`config.mk`:
```
export PLATFORM = ihp-sg13g2
export DESIGN_NAME = param_fetch_pipe
export DESIGN_NICKNAME = d
export VERILOG_FILES = /design/src/rtl/param_fetch_pipe.sv
export SDC_FILE = /design/constraint.sdc
export NUM_CORES = 1
export LEC_CHECK = 0
export ABC_AREA = 1
export BUFFER_PORTS_ARGS = -buffer_cell sg13g2_buf_4
export CAP_MARGIN = 40
export CORE_MARGIN = 22
export CORE_UTILIZATION = 50
export CTS_CLUSTER_SIZE = 6
export DETAILED_ROUTE_END_ITERATION = 8
export MAX_ROUTING_LAYER = Metal4
export PLACE_DENSITY = 0.76
export SLEW_MARGIN = 20
export SYNTH_ARGS = -nofsm -noshare
export SYNTH_HDL_FRONTEND = slang
export SYNTH_SLANG_ARGS = --single-unit
export TNS_END_PERCENT = 30
```
`constraint.sdc`:
```
create_clock -name clk -period 5.3 [get_ports clk]
set_clock_uncertainty 0.05 [all_clocks]
set_input_delay 1.06 -clock clk [delete_from_list [all_inputs] [get_ports clk]]
set_output_delay 1.06 -clock clk [all_outputs]
set_load 0.1 [all_outputs]
```
`src/rtl/param_fetch_pipe.sv`:
```
// Parameter-fetch stage: streams (weight, index) pairs from base_addr, fetches input[index+offset]
// and emits (value, weight) beats to the MAC with a fixed 4-cycle latency from address issue.
module param_fetch_pipe #(
    parameter int          DATA_W      = 16,
    parameter int          ADDR_W      = 16,
    parameter int          CNT_W       = 16,
    parameter int unsigned INPUT_LIMIT = 2**ADDR_W
) (
    input  logic              clk,
    input  logic              rst,
    input  logic              start,
    input  logic              abort,
    input  logic [CNT_W-1:0]  num_adds,
    input  logic [ADDR_W-1:0] base_addr,
    input  logic [ADDR_W-1:0] offset,
    output logic [ADDR_W-1:0] weight_addr,
    input  logic [DATA_W-1:0] weight_val,
    output logic [ADDR_W-1:0] index_addr,
    input  logic [DATA_W-1:0] index_val,
    output logic [ADDR_W-1:0] input_addr,
    input  logic [DATA_W-1:0] input_val,
    output logic [DATA_W-1:0] out_val,
    output logic [DATA_W-1:0] out_weight,
    output logic              out_valid,
    output logic              out_last,
    output logic              out_oob,
    output logic              busy,
    output logic              done,
    output logic [1:0]        o_dbg_state
);

    localparam logic [1:0] S_IDLE  = 2'd0;
    localparam logic [1:0] S_ISSUE = 2'd1;
    localparam logic [1:0] S_DRAIN = 2'd2;
    localparam logic [1:0] S_DONE  = 2'd3;

    localparam logic [ADDR_W:0] LIMIT = (ADDR_W+1)'(INPUT_LIMIT);

    logic [1:0]        r_state;
    logic [CNT_W-1:0]  r_num;
    logic [CNT_W-1:0]  r_cnt;
    logic [ADDR_W-1:0] r_offset;
    logic [ADDR_W-1:0] r_addr;
    logic              r_v1, r_l1;
    logic              r_v2, r_l2;
    logic              r_v3, r_l3, r_oob3;
    logic [DATA_W-1:0] r_w3;
    logic [ADDR_W-1:0] r_in_addr;
    logic              r_v4, r_l4, r_oob4;
    logic [DATA_W-1:0] r_w4;
    logic              r_out_valid, r_out_last, r_out_oob;
    logic [DATA_W-1:0] r_out_val, r_out_weight;

    logic [ADDR_W:0]   w_sum;
    logic              w_oob;
    logic              w_kill;

    // Index + offset carried one bit wide so a wrap past the top of memory is flagged, not aliased.
    assign w_sum  = (ADDR_W+1)'(index_val) + (ADDR_W+1)'(r_offset);
    assign w_oob  = w_sum[ADDR_W] | (w_sum >= LIMIT);
    assign w_kill = abort && (r_state != S_IDLE);

    always_ff @(posedge clk or posedge rst) begin
        if (rst) begin
            r_state  <= S_IDLE;
            r_num    <= '0;
            r_cnt    <= '0;
            r_offset <= '0;
            r_addr   <= '0;
            r_v1     <= 1'b0;
            r_l1     <= 1'b0;
        end else if (w_kill) begin
            r_state <= S_IDLE;
            r_v1    <= 1'b0;
            r_l1    <= 1'b0;
        end else begin
            case (r_state)
                S_IDLE: begin
                    if (start && !abort) begin
                        r_num    <= num_adds;
                        r_offset <= offset;
                        if (num_adds == '0) begin
                            r_state <= S_DONE;
                        end else begin
                            r_state <= S_ISSUE;
                            r_addr  <= base_addr;
                            r_cnt   <= CNT_W'(1);
                            r_v1    <= 1'b1;
                            r_l1    <= (num_adds == CNT_W'(1));
                        end
                    end
                end
                // r_cnt counts addresses issued including the one on the bus now.
                S_ISSUE: begin
                    if (r_cnt == r_num) begin
                        r_state <= S_DRAIN;
                        r_v1    <= 1'b0;
                        r_l1    <= 1'b0;
                    end else begin
                        r_addr <= r_addr + ADDR_W'(1);
                        r_cnt  <= r_cnt + CNT_W'(1);
                        r_l1   <= ((r_cnt + CNT_W'(1)) == r_num);
                    end
                end
                S_DRAIN: begin
                    if (r_out_valid && r_out_last) r_state <= S_DONE;
                end
                default: r_state <= S_IDLE;
            endcase
        end
    end

    always_ff @(posedge clk or posedge rst) begin
        if (rst) begin
            r_v2         <= 1'b0;
            r_l2         <= 1'b0;
            r_v3         <= 1'b0;
            r_l3         <= 1'b0;
            r_oob3       <= 1'b0;
            r_w3         <= '0;
            r_in_addr    <= '0;
            r_v4         <= 1'b0;
            r_l4         <= 1'b0;
            r_oob4       <= 1'b0;
            r_w4         <= '0;
            r_out_valid  <= 1'b0;
            r_out_last   <= 1'b0;
            r_out_oob    <= 1'b0;
            r_out_val    <= '0;
            r_out_weight <= '0;
        end else begin
            r_v2 <= r_v1 && !w_kill;
            r_l2 <= r_l1;
            r_v3 <= r_v2 && !w_kill;
            r_l3 <= r_l2;
            if (r_v2) begin
                r_w3      <= weight_val;
                r_in_addr <= w_sum[ADDR_W-1:0];
                r_oob3    <= w_oob;
            end
            r_v4 <= r_v3 && !w_kill;
            r_l4 <= r_l3;
            if (r_v3) begin
                r_w4   <= r_w3;
                r_oob4 <= r_oob3;
            end
            r_out_valid <= r_v4 && !w_kill;
            if (r_v4 && !w_kill) begin
                r_out_val    <= r_oob4 ? '0 : input_val;
                r_out_weight <= r_w4;
                r_out_last   <= r_l4;
                r_out_oob    <= r_oob4;
            end else begin
                r_out_last <= 1'b0;
                r_out_oob  <= 1'b0;
            end
        end
    end

    assign weight_addr = r_addr;
    assign index_addr  = r_addr;
    assign input_addr  = r_in_addr;
    assign out_val     = r_out_val;
    assign out_weight  = r_out_weight;
    assign out_valid   = r_out_valid;
    assign out_last    = r_out_last;
    assign out_oob     = r_out_oob;
    assign busy        = (r_state == S_ISSUE) || (r_state == S_DRAIN);
    assign done        = (r_state == S_DONE);
    assign o_dbg_state = r_state;

endmodule

```
Word-level counts from Yosys, hierarchy flattened
Cells that the tools add are included.
{"block": "word_totals", "output_inout_bits": 87, "in_bits": 100, "regBits": 159}
{"block": "op_classes", "magnitude_cmp": 1, "mux": 27, "bitwise": 2, "addsub": 3, "n_reduce_logical": 20, "eq_ne": 13}
{"op": "2-to-1 mux 16 bit", "n": 7}
{"op": "one-hot mux 16 bit (2 select lines)", "n": 2}
{"op": "adder 16 x 1 -> 16 bit, second input constant", "n": 2}
{"op": "== test 16 bit", "n": 2}
{"op": "adder 16 x 16 -> 17 bit", "n": 1}
{"op": ">= comparator 17 bit, second input constant", "n": 1}
{"op": "== test 16 x 1 -> 1 bit, second input constant", "n": 1}
{"op": "logical NOT 16 bit", "n": 1}
{"op": "inequality test 3 bit, second input constant", "n": 4}
{"op": "2-to-1 mux 1 bit", "n": 10}
{"op": "2-to-1 mux 2 bit", "n": 5}
{"op": "AND reduction 3 bit", "n": 3}
{"op": "logical AND 1 bit", "n": 7}
{"op": "inequality test 2 bit, second input constant", "n": 3}
{"op": "one-hot mux 2 bit (3 select lines)", "n": 1}
{"op": "AND reduction 5 bit", "n": 1}
{"op": "== test 2 bit, second input constant", "n": 2}
{"op": "one-hot mux 1 bit (2 select lines)", "n": 2}
{"op": "AND reduction 4 bit", "n": 1}
{"op": "nonzero test 2 bit", "n": 2}
{"op": "nonzero test 3 bit", "n": 1}
{"op": "== test 2 x 1 -> 1 bit, second input constant", "n": 1}
{"op": "logical NOT 1 bit", "n": 2}
{"op": "logical NOT 2 bit", "n": 1}
{"op": "other kinds (3)", "n": 3}

Depth between registers and ports, before layout
Gate-level depths: netlist of run 1.
{"block": "depth", "depth_word": 5, "depth_mapped": 27, "ltp_nobuf": 27}

Worst setup path before layout of run 1
OpenSTA, ideal clock, no wires.
{"block": "synth_path", "path_type": "reg2out", "start": "reg r_state[1], in the netlist o_dbg_state[1]", "end": "out busy", "path_stages_with_launch": 7, "setup_slack_ns": 2.667, "t_required_ns": 4.190, "t_arrival_ns": 1.523, "path_cell_list": "dfrbpq_1 buf_1 nor2_1 buf_1 inv_1 buf_1 nand2_1"}
{"block": "synth_between", "elab_chain_cells": 2, "elab_cells_between_ends": 3}
{"item": "start, declared", "line_no": "39", "source": "logic [1:0] r_state;"}
{"item": "start signal, assigned", "line_no": "65", "source": "r_state <= S_IDLE;"}
{"item": "start signal, assigned", "line_no": "73", "source": "r_state <= S_IDLE;"}
{"item": "start signal, assigned", "line_no": "83", "source": "r_state <= S_DONE;"}
{"item": "== test 2 x 1 -> 1 bit / == test 2 bit (equally long branches)", "line_no": "168", "source": "assign busy = (r_state == S_ISSUE) || (r_state == S_DRAIN);"}
{"item": "logical OR 1 bit *", "line_no": "168"}
{"item": "end, declared", "line_no": "27", "source": "output logic busy,"}
Every way passes the cells marked *; elsewhere a longest branch is shown, timed or not.

Worst setup path in the final report of run 1
{"block": "layout_path", "start": "reg r_state[0], in the netlist o_dbg_state[0]", "end": "out busy"}
The elaborated chain is that of the path after synthesis.

==> impl_metrics.tcl, run 1 <==
set metrics [dict create \
    status "complete, but fails checks" \
    violations "fanout limit" \
    viasPerCell 5.481 \
    synthTopCellsByArea "dfrbpq_1 56%, nand2_1 6.4%, a21oi_1 4.9%, inv_1 4.8%, o21ai_1 4.7%" \
    drv_fanout 1 \
    grt_pass1_wl_mm 43.01 \
    cts.sinks 159 \
    synth_area_um2 13990 \
    worstReg2RegEnd "r_l1" \
    clock_latency_ns 0.38 \
    worst_ep_arrival_time_ns 1.38 \
    grt_max_degree 17 \
    vias 6177 \
    diodes 0 \
    rsz0062_at_grt "false" \
    clock.fmax_mhz 401.0 \
    avgSynthCellArea_um2 15.99 \
    hold_buffers 0 \
    tns_ns 0 \
    cp-startpoint "o_dbg_state[0]" \
    hp-class "reg -> reg" \
    min_period_over_period 0.4705 \
    root_buffer "buf_8" \
    dr_wl_metal4_um 405 \
    path_max_fanout 7 \
    synthMuxAreaShare 0.03631 \
    drv_cap 0 \
    reg2reg_setup_slack_ns 3.34 \
    synth_top_area_share 0.5568 \
    slew_viol_final 0 \
    cts_tree "done" \
    utilization 0.6592 \
    synth_compound_area_frac 0.1118 \
    synth_top_cell_by_area "dfrbpq_1" \
    area_growth_pct 30.90 \
    hold_depth 0 \
    period_minus_slack_ns 2.494 \
    crit_end "busy" \
    nFillCells 1316 \
    power.leakage_nw 747.0 \
    cts-resized-gates 0 \
    place_hpwl_mm 21.90 \
    setup_violations 0 \
    synth_comb_area_leader "simple AND/OR/NAND/NOR gates" \
    cts_max_level 5 \
    antenna_found_initial 0 \
    coreArea_um2 27780 \
    grt_remaining_overflow 0 \
    synthSimpleGateAreaFrac 0.1783 \
    fin_nets 1228 \
    tightest_slew_ns 0.4948 \
    die_w_um 211.3 \
    hold_viol_final 0 \
    end_kind "primary output" \
    critPathMaxStageDelay_ns 0.27 \
    rr_startpoint "o_dbg_state[0]" \
    cp.required_ns 4.19 \
    cts_buffer_depth 3 \
    power_mw 6.262 \
    start_kind "flop" \
    synth-xor-area-share 0.03735 \
    wire_per_inst_um 24.28 \
    drtPass1Iterations 4 \
    critPathMostFrequentCell "inv_1" \
    drt-initial-drc-count 210 \
    reg2regPathDepth 12 \
    synth-warning-count 1 \
    rows 44 \
    num_io_pins 187 \
    cts_inserted_buffers 49 \
    syn-num-nets 975 \
    nWellTaps 0 \
    peakVddDrop_v 0.008747 \
    place_congestion 0.7105 \
    first_global_vias 6507 \
    yosysSeqAreaShare 0.5568 \
    crit_chain "inv_1 -> nor2_1 -> inv_1 -> nand2_1 -> buf_4" \
    clk_transition_reported_paths_ns 0.03 \
    wl_metal3_mm 12.90 \
    die_h_um 211.3 \
    layout-drive-gt1-share 0.2484 \
    wl_metal2_mm 14.07 \
    synth_seq_cells 159 \
    synthCells 875 \
    crit_slowest_cell "dfrbpq_1" \
    wirelength_mm 27.37 \
    antenna_left 0 \
    drc 0 \
    cts_setup_buffers 0 \
    slew_headroom 0.8027 \
    dieArea_um2 44640 \
    hp-start "r_l2" \
    grt.total_usage 0.1160 \
    setup.worst_path.class "reg -> out" \
    start_util 0.5036 \
    power_density_nw_per_um2 341.9 \
    synth.distinct_cells 26 \
    io_buffers 186 \
]
cells by family (layout without fill, tap and decap cells):
kind of cell	after synthesis	after routing
XOR/XNOR	36	36
AND/OR/NAND/NOR	302	302
flip-flops	159	159
buffers and inverters	183	435
AO/OA/AOI/OAI	167	167
multiplexers	28	28
synthesized netlist by cell type:
cell type and instances:
nand2_1 123, inv_1 124, dfrbpq_1 159, nor2_1 67
buf_2 1, nor2_2 15, nor3_1 21, inv_4 2
mux2_1 28, nand2b_1 8, inv_2 8, o21ai_1 73
xnor2_1 26, nand2_2 16, buf_1 48, and2_1 2
a21o_1 8, a21oi_1 75, nand3_1 22, nand2b_2 3
xor2_1 10, nor2b_1 11, a22oi_1 11, nor2b_2 1
nand4_1 10, nor4_1 3
metal layers:
metal,up-vias,track usage,share of wire
Metal5,-,-,0
Metal4,0,0,0.015
Metal3,57,0.1413,0.47
Metal2,2708,0.1993,0.51
Metal1,3412,-,-
layout make-up:
class                   count  area (µm²)  area share
clock buffers              49        1504     0.08213
clock inverters             1       5.443   0.0002972
inverters                 134       754.8     0.04121
multi-input cells         533        5089      0.2779
flip-flops and latches    159        7789      0.4253
repair buffers            251        3172      0.1732
flip-flops by register name (all words and copies together) (netlist names), 2 cells and up:
register     count
r_num           16
out_val         16
r_w4            16
r_w3            16
o_dbg_state      2
index_addr      16
input_addr      16
r_offset        16
r_cnt           16
out_weight      16
worst max-delay path: cells and delay by family, from the launching register on:
kind | cells | cell delay (ns)
and+or+nand+nor | 2 | 0.29
DFF | 1 | 0.27
buffers and inverters | 3 | 0.45
worst min-delay path by stage:
stage	endpoint	slack, ns
finish	r_l3	0.14
global route	r_l3	0.14
CTS	r_l3	0.14
detailed placement	r_l3	0.14
global placement	r_l3	0.13
floorplan	r_l3	0.13
per-stage QoR:
| step | setup slack, ns | std cells | hold WS, ns | area (µm²) |
|---|---|---|---|---|
| CTS | 2.716 | 1127 | 0.1426 | 18310 |
| finish | 2.806 | 1127 | 0.1415 | 18310 |
| global route | 2.619 | 1127 | 0.1441 | 18310 |
| global placement | 2.554 | 1077 | 0.1339 | 16810 |
| floorplan | 1.276 | 875 | 0.1336 | 13990 |
| detailed placement | 2.465 | 1077 | 0.1355 | 16810 |
report_power, final:
group	total [mW]	internal, mW	switching (mW)
clock network	1.29	0.895	0.393
registers	2.55	2.34	0.205
logic	2.42	0.739	1.69
total	6.26	3.98	2.28
cells in the final DEF, fill, tap and decap left out, drive strengths merged:
master / n
buf: 300
dfrbpq: 159
nand2: 139
inv: 135
nor2: 82
a21oi: 75
o21ai: 73
mux2: 28
xnor2: 26
nand3: 22
nor3: 21
nor2b: 12
a22oi: 11
nand2b: 11
nand4: 10
xor2: 10
a21o: 8
nor4: 3
and2: 2
(Power assumes the default switching activity.)
==> run 2: changes to the inputs <==
Settings changed: ABC_AREA 1 to 0, PLACE_DENSITY 0.76 to 0.75.
Clock period 5.3 ns to 2.43 ns, I/O delays scaled along.
==> impl_metrics.tcl, run 2 <==
set metrics [dict create \
    status "complete, but fails checks" \
    violations "fanout limit" \
    viasPerCell 6.001 \
    dieArea_um2 45820 \
    min_period_over_period 0.8048 \
    start_kind "flop" \
    root_buffer "buf_8" \
    drv_fanout 1 \
    first_global_vias 6307 \
    synth_most_common_cell "dfrbpq_1" \
    tns_ns 0 \
    grt.total_usage 0.1193 \
    clock_latency_ns 0.37 \
    worstReg2RegEnd "index_addr[15]" \
    utilization 0.6606 \
    synth_top_area_share 0.5387 \
    reg2reg_setup_slack_ns 0.47 \
    hp-class "reg -> reg" \
    wirelength_mm 29.23 \
    period_minus_slack_ns 1.956 \
    cts_setup_buffers 0 \
    rr_startpoint "index_addr[1]" \
    tightest_slew_ns 0.4479 \
    area_growth_pct 29.11 \
    power_mw 11.41 \
    ys.flop_type "dfrbpq_1" \
    drv_cap 0 \
    grt_pass1_wl_mm 44.68 \
    clk_transition_reported_paths_ns 0.03 \
    slew_viol_final 0 \
    slew_headroom 0.8214 \
    dpl.cell_count 966 \
    synth_area_um2 14460 \
    antenna_found_initial 0 \
    io_buffers 186 \
    diodes 0 \
    vias 6097 \
    power.leakage_nw 762.2 \
    layout-drive-gt1-share 0.2372 \
    fin_cells 1016 \
    metal4_usage 0 \
    crit_end "index_addr[15]" \
    crit_buf_inv 0 \
    synth-warning-count 1 \
    critPathMaxStageDelay_ns 0.31 \
    worst-path-stages 8 \
    synthCells 772 \
    cts.sinks 159 \
    cts-resized-gates 0 \
    cts_tree "done" \
    coreArea_um2 28260 \
    cts_max_level 5 \
    cp-startpoint "index_addr[1]" \
    cts_buffer_depth 3 \
    path_max_fanout 8 \
    start_util 0.5116 \
    peakVddDrop_v 0.01010 \
    nWellTaps 0 \
    yosysSeqAreaShare 0.5387 \
    die_h_um 214.1 \
    hold_viol_final 0 \
    place_hpwl_mm 23.37 \
    grtUsagemetal3 0.1318 \
    num_io_pins 187 \
    grt.busiest_layer "Metal2" \
    drt-initial-drc-count 314 \
    clock.fmax_mhz 511.3 \
    rsz0062_at_grt "false" \
    hp-start "r_l2" \
    drc 0 \
    final_cell_mix "186 x buf_4, 159 x dfrbpq_1, 93 x mux2_1, 71 x buf_1, 57 x o21ai_1" \
    grtUsagemetal2 0.2223 \
    rows 44 \
    power_density_nw_per_um2 611.3 \
    synth_seq_cells 159 \
    avgSynthCellArea_um2 18.73 \
    antenna_left 0 \
    end_kind "flop" \
    worst_ep_arrival_time_ns 2.14 \
    synth.distinct_cells 31 \
    syn-num-nets 872 \
    grt_remaining_overflow 0 \
    synth_top_cell_by_area "dfrbpq_1" \
    final_common_cell "buf_4" \
    synthTopCellsByArea "dfrbpq_1 54%, mux2_1 12%, o21ai_1 3.6%, xor2_1 3.4%, xnor2_1 3.1%" \
    fin_nets 1117 \
    synth_common_cells "159 x dfrbpq_1, 93 x mux2_1, 57 x buf_1, 57 x o21ai_1, 54 x nand2_1" \
    cp.required_ns 2.62 \
    place_congestion 0.7140 \
    setup.worst_path.class "reg -> reg" \
    critPathMostFrequentCell "and4_1" \
    nFillCells 1310 \
    grt_max_degree 17 \
    crit_chain "and4_1 -> and4_1 -> and2_1 -> and4_1 -> and4_1 -> nand3_1 -> o21ai_1 -> a22oi_1" \
    setup_violations 0 \
    die_w_um 214.1 \
    crit_slowest_cell "and4_1" \
    crit_family "simple AND/OR/NAND/NOR gates" \
    drtPass1Iterations 4 \
    reg2regPathDepth 8 \
    cts_inserted_buffers 49 \
    wire_per_inst_um 28.77 \
    hold_buffers 0 \
]
==> run 2: changes by cell type after synthesis, sizes merged, moves of 11 or more <==
cell / delta
or2: +11
inv: -117
nand2: -85
buf: +17
a21oi: -36
mux2: +65
o21ai: -16
nor3: -14
xor2: +24
nand2b: +18
nor2: -33
and2: +19
==> run 2: where the power goes <==
part / total [mW] / internal, mW / switching [mW]
combinational: 3.65 / 1.21 / 2.44
clock: 2.80 / 1.95 / 0.853
sequential: 4.95 / 4.57 / 0.387
total: 11.4 / 7.73 / 3.68
==> run 2: worst min path at each step <==
stage                     slack [ns]  endpoint  cells past startpoint
after floorplan                 0.13      r_l3                      0
after global placement          0.13      r_l3                      0
after detailed placement        0.13      r_l3                      0
after CTS                       0.14      r_l3                      0
after global routing            0.15      r_l3                      0
final                           0.14      r_l3                      0
==> run 2: routing by layer <==
metal	vias up	routed length, µm
Metal2	2770	16050
Metal3	69	12800
Metal5	-	0
Metal4	0	378
Metal1	3258	-
==> run 2: final cells by class <==
| cell class | instances | area (µm²) | area share |
|---|---|---|---|
| flip-flops and latches | 159 | 7789 | 0.4172 |
| multi-input cells | 530 | 6033 | 0.3232 |
| repair buffers | 260 | 3242 | 0.1737 |
| clock buffers | 49 | 1504 | 0.08057 |
| inverters | 17 | 94.35 | 0.005054 |
| clock inverters | 1 | 5.443 | 0.0002916 |
==> run 2: logic make-up (layout without fill, tap and decap cells) <==
logic type | Yosys count | after routing | share of synthesized area
flops | 159 | 159 | 0.5387
xor+xnor | 65 | 65 | 0.06526
simple gates | 247 | 247 | 0.1512
mux | 93 | 93 | 0.1167
compound gates | 125 | 125 | 0.08404
buf+inv | 83 | 327 | 0.04405
==> run 2: through the flow <==
| stage | setup WS [ns] | hold WS, ns | area (µm²) |
|---|---|---|---|
| after CTS | 0.4831 | 0.1408 | 18670 |
| after global placement | 0.3263 | 0.1347 | 17160 |
| after detailed placement | 0.2310 | 0.1342 | 17160 |
| after floorplan | 0.2809 | 0.1336 | 14460 |
| final | 0.4742 | 0.1360 | 18670 |
| after global routing | 0.3697 | 0.1530 | 18670 |
==> run 3: changes to the inputs <==
Settings changed: ABC_AREA 0 to 1, CORE_UTILIZATION 50 to 49, PLACE_DENSITY 0.75 to 0.78.
Clock period 2.43 ns to 1.69 ns, I/O delays scaled along.
==> impl_metrics.tcl, run 3 (synthesis results as in run 1) <==
set metrics [dict create \
    drv_fanout 1 \
    utilization 0.6878 \
    clkPwrFrac 0.201 \
    layout-drive-gt1-share 0.2695 \
    clock.fmax_mhz 572.0 \
    violations "fanout limit, setup timing" \
    start_kind "flop" \
    drt-initial-drc-count 244 \
    viasPerCell 5.384 \
    slew_headroom 0.9071 \
    final_cell_mix "188 x buf_4, 156 x dfrbpq_1, 148 x buf_1, 119 x inv_1, 108 x nand2_1" \
    grt_remaining_overflow 0 \
    power_density_nw_per_um2 1044 \
    vias 6612 \
    power.leakage_nw 711.7 \
    place_congestion 0.6860 \
    rsz0062_at_grt "true" \
    min_period_over_period 1.034 \
    period_minus_slack_ns 1.748 \
    dpl.cell_count 1154 \
    drc 0 \
    die_h_um 213.0 \
    grt_pass1_wl_mm 45.19 \
    area_growth_pct 37.75 \
    dieArea_um2 45360 \
    hold_viol_final 0 \
    setup.worst_path.class "reg -> reg" \
    hold_depth 3 \
    hp-start "base_addr[0]" \
    antenna_found_initial 0 \
    cts_tree "done" \
    setup_violations 5 \
    grt_max_degree 17 \
    root_buffer "buf_8" \
    wire_per_inst_um 23.83 \
    status "complete, but fails checks" \
    grt.total_usage 0.1203 \
    cp.required_ns 1.88 \
    place_hpwl_mm 22.84 \
    post-place-ws_ns -0.2521 \
    dr_wl_metal4_um 559 \
    crit_buf_inv 10 \
    hold_end "index_addr[0]" \
    slew_viol_final 0 \
    rows 44 \
    nWellTaps 0 \
    critPathMostFrequentCell "nor2_2" \
    path_max_fanout 2 \
    switching_share 0.3663 \
    antenna_left 0 \
    fin_cells 1228 \
    start_util 0.4993 \
    rr_startpoint "index_addr[0]" \
    cts_inserted_buffers 49 \
    cts_buffer_depth 3 \
    die_w_um 213.0 \
    cp-startpoint "index_addr[0]" \
    cts.sinks 159 \
    reg2regPathDepth 27 \
    first_global_vias 6867 \
    wl_metal2_mm 15.42 \
    clk_transition_reported_paths_ns 0.03 \
    coreArea_um2 28020 \
    switchingPower_mw 7.369 \
    peakVddDrop_v 0.01003 \
    final_common_cell "buf_4" \
    critPathMaxStageDelay_ns 0.18 \
    nFillCells 1289 \
    wl_metal3_mm 13.28 \
    io_buffers 186 \
    num_io_pins 187 \
    end_kind "flop" \
    diodes 0 \
    p_seq_frac 0.397 \
    tightest_slew_ns 0.2329 \
    worst_ep_arrival_time_ns 1.94 \
    crit_family "simple AND/OR/NAND/NOR gates" \
    hp-class "in -> reg" \
    wirelength_mm 29.27 \
    reg2reg_setup_slack_ns -0.06 \
    cts_max_level 5 \
    comb_power_share 0.402 \
    fin_nets 1329 \
    clock_latency_ns 0.37 \
    worstReg2RegEnd "index_addr[15]" \
    internal-power_mw 12.75 \
    drtPass1Iterations 4 \
    worst_slack_ns -0.05822 \
    drv_cap 0 \
    crit_slowest_cell "dfrbpq_1" \
]
[run 3: cell types whose count changed in the layout (fill, tap and decap cells not counted), moves of 31 or more]
cell | previous run | this run
buf_1 | 71 | 148
nand2_2 | 0 | 31
nand2_1 | 54 | 108
a21oi_1 | 39 | 74
inv_1 | 17 | 119
mux2_1 | 93 | 28
[run 3: worst reg2reg max path: stages (launching register included)]
cell      delay (ns)
dfrbpq_1        0.18
nand2_2         0.06
nor2_2          0.07
inv_2           0.04
nor2_2          0.05
inv_2           0.03
nor2_2          0.05
inv_2           0.03
nor2_2          0.06
inv_2           0.04
nor2_2          0.07
nand2_2         0.07
nor2_2          0.08
inv_2           0.04
nor2_2          0.05
inv_2           0.04
nor2_2          0.05
inv_2           0.04
nor2_2          0.05
inv_2           0.04
nor2_2          0.05
inv_2           0.04
nor2_2          0.05
inv_2           0.04
nor2_2          0.06
nand3_1         0.08
o21ai_1         0.05
a22oi_1         0.06
[run 3: cell type report]
| class | instances | area [µm²] | share of cell area |
|---|---|---|---|
| Timing Repair Buffer | 352 | 4006 | 0.2079 |
| Clock inverter | 1 | 5.443 | 0.0002824 |
| Multi-Input combinational cell | 533 | 5193 | 0.2694 |
| Inverter | 134 | 769.3 | 0.03992 |
| Clock buffer | 49 | 1504 | 0.07805 |
| Sequential cell | 159 | 7795 | 0.4044 |
[run 3: worst max-delay path by stage]
stage	end	cells past startpoint
6_report	index_addr[15]	27
4_1_cts	r_l1	20
3_5_place_dp	r_oob3	23
5_1_grt	index_addr[15]	27
2_1_floorplan	index_addr[15]	27
3_3_place_gp	input_addr[15]	23
[run 3: routing by layer]
layer   up-vias  share of wire  track usage
Metal1     3629              -            -
Metal4        0          0.019     0.003056
Metal2     2911           0.53       0.2108
Metal5        -              0            -
Metal3       72           0.45       0.1408
[run 3: power by group through the flow]
stage / combinational [mW] / sequential, mW / clock (mW)
2_1_floorplan: 3.36 / 10.3 / 0
3_3_place_gp: 7.84 / 7.99 / 0
3_5_place_dp: 7.94 / 8.03 / 0
4_1_cts: 8.04 / 8.00 / 4.08
5_1_grt: 8.64 / 8.14 / 4.25
6_report: 8.09 / 7.98 / 4.05
[run 3: what timing repair did]
item / CTS / global route
pin swaps: 6 / 10
setup buffers: 16 / 16
gates resized for setup: 4 / 24
endpoints found under the setup margin: 6 / 39
hold buffers: 0 / 0
[run 3: stage by stage]
| step | power, mW | setup TNS, ns | hold WS (ns) | instance area [µm²] |
|---|---|---|---|---|
| floorplan | 13.62 | -1.971 | 0.1336 | 14010 |
| global placement | 15.83 | -1.146 | 0.1351 | 17470 |
| detailed placement | 15.97 | -1.910 | 0.1383 | 17470 |
| CTS | 20.12 | -0.06301 | 0.07071 | 19110 |
| global route | 21.03 | -2.111 | 0.06691 | 19270 |
| finish | 20.12 | -0.1625 | 0.09245 | 19270 |
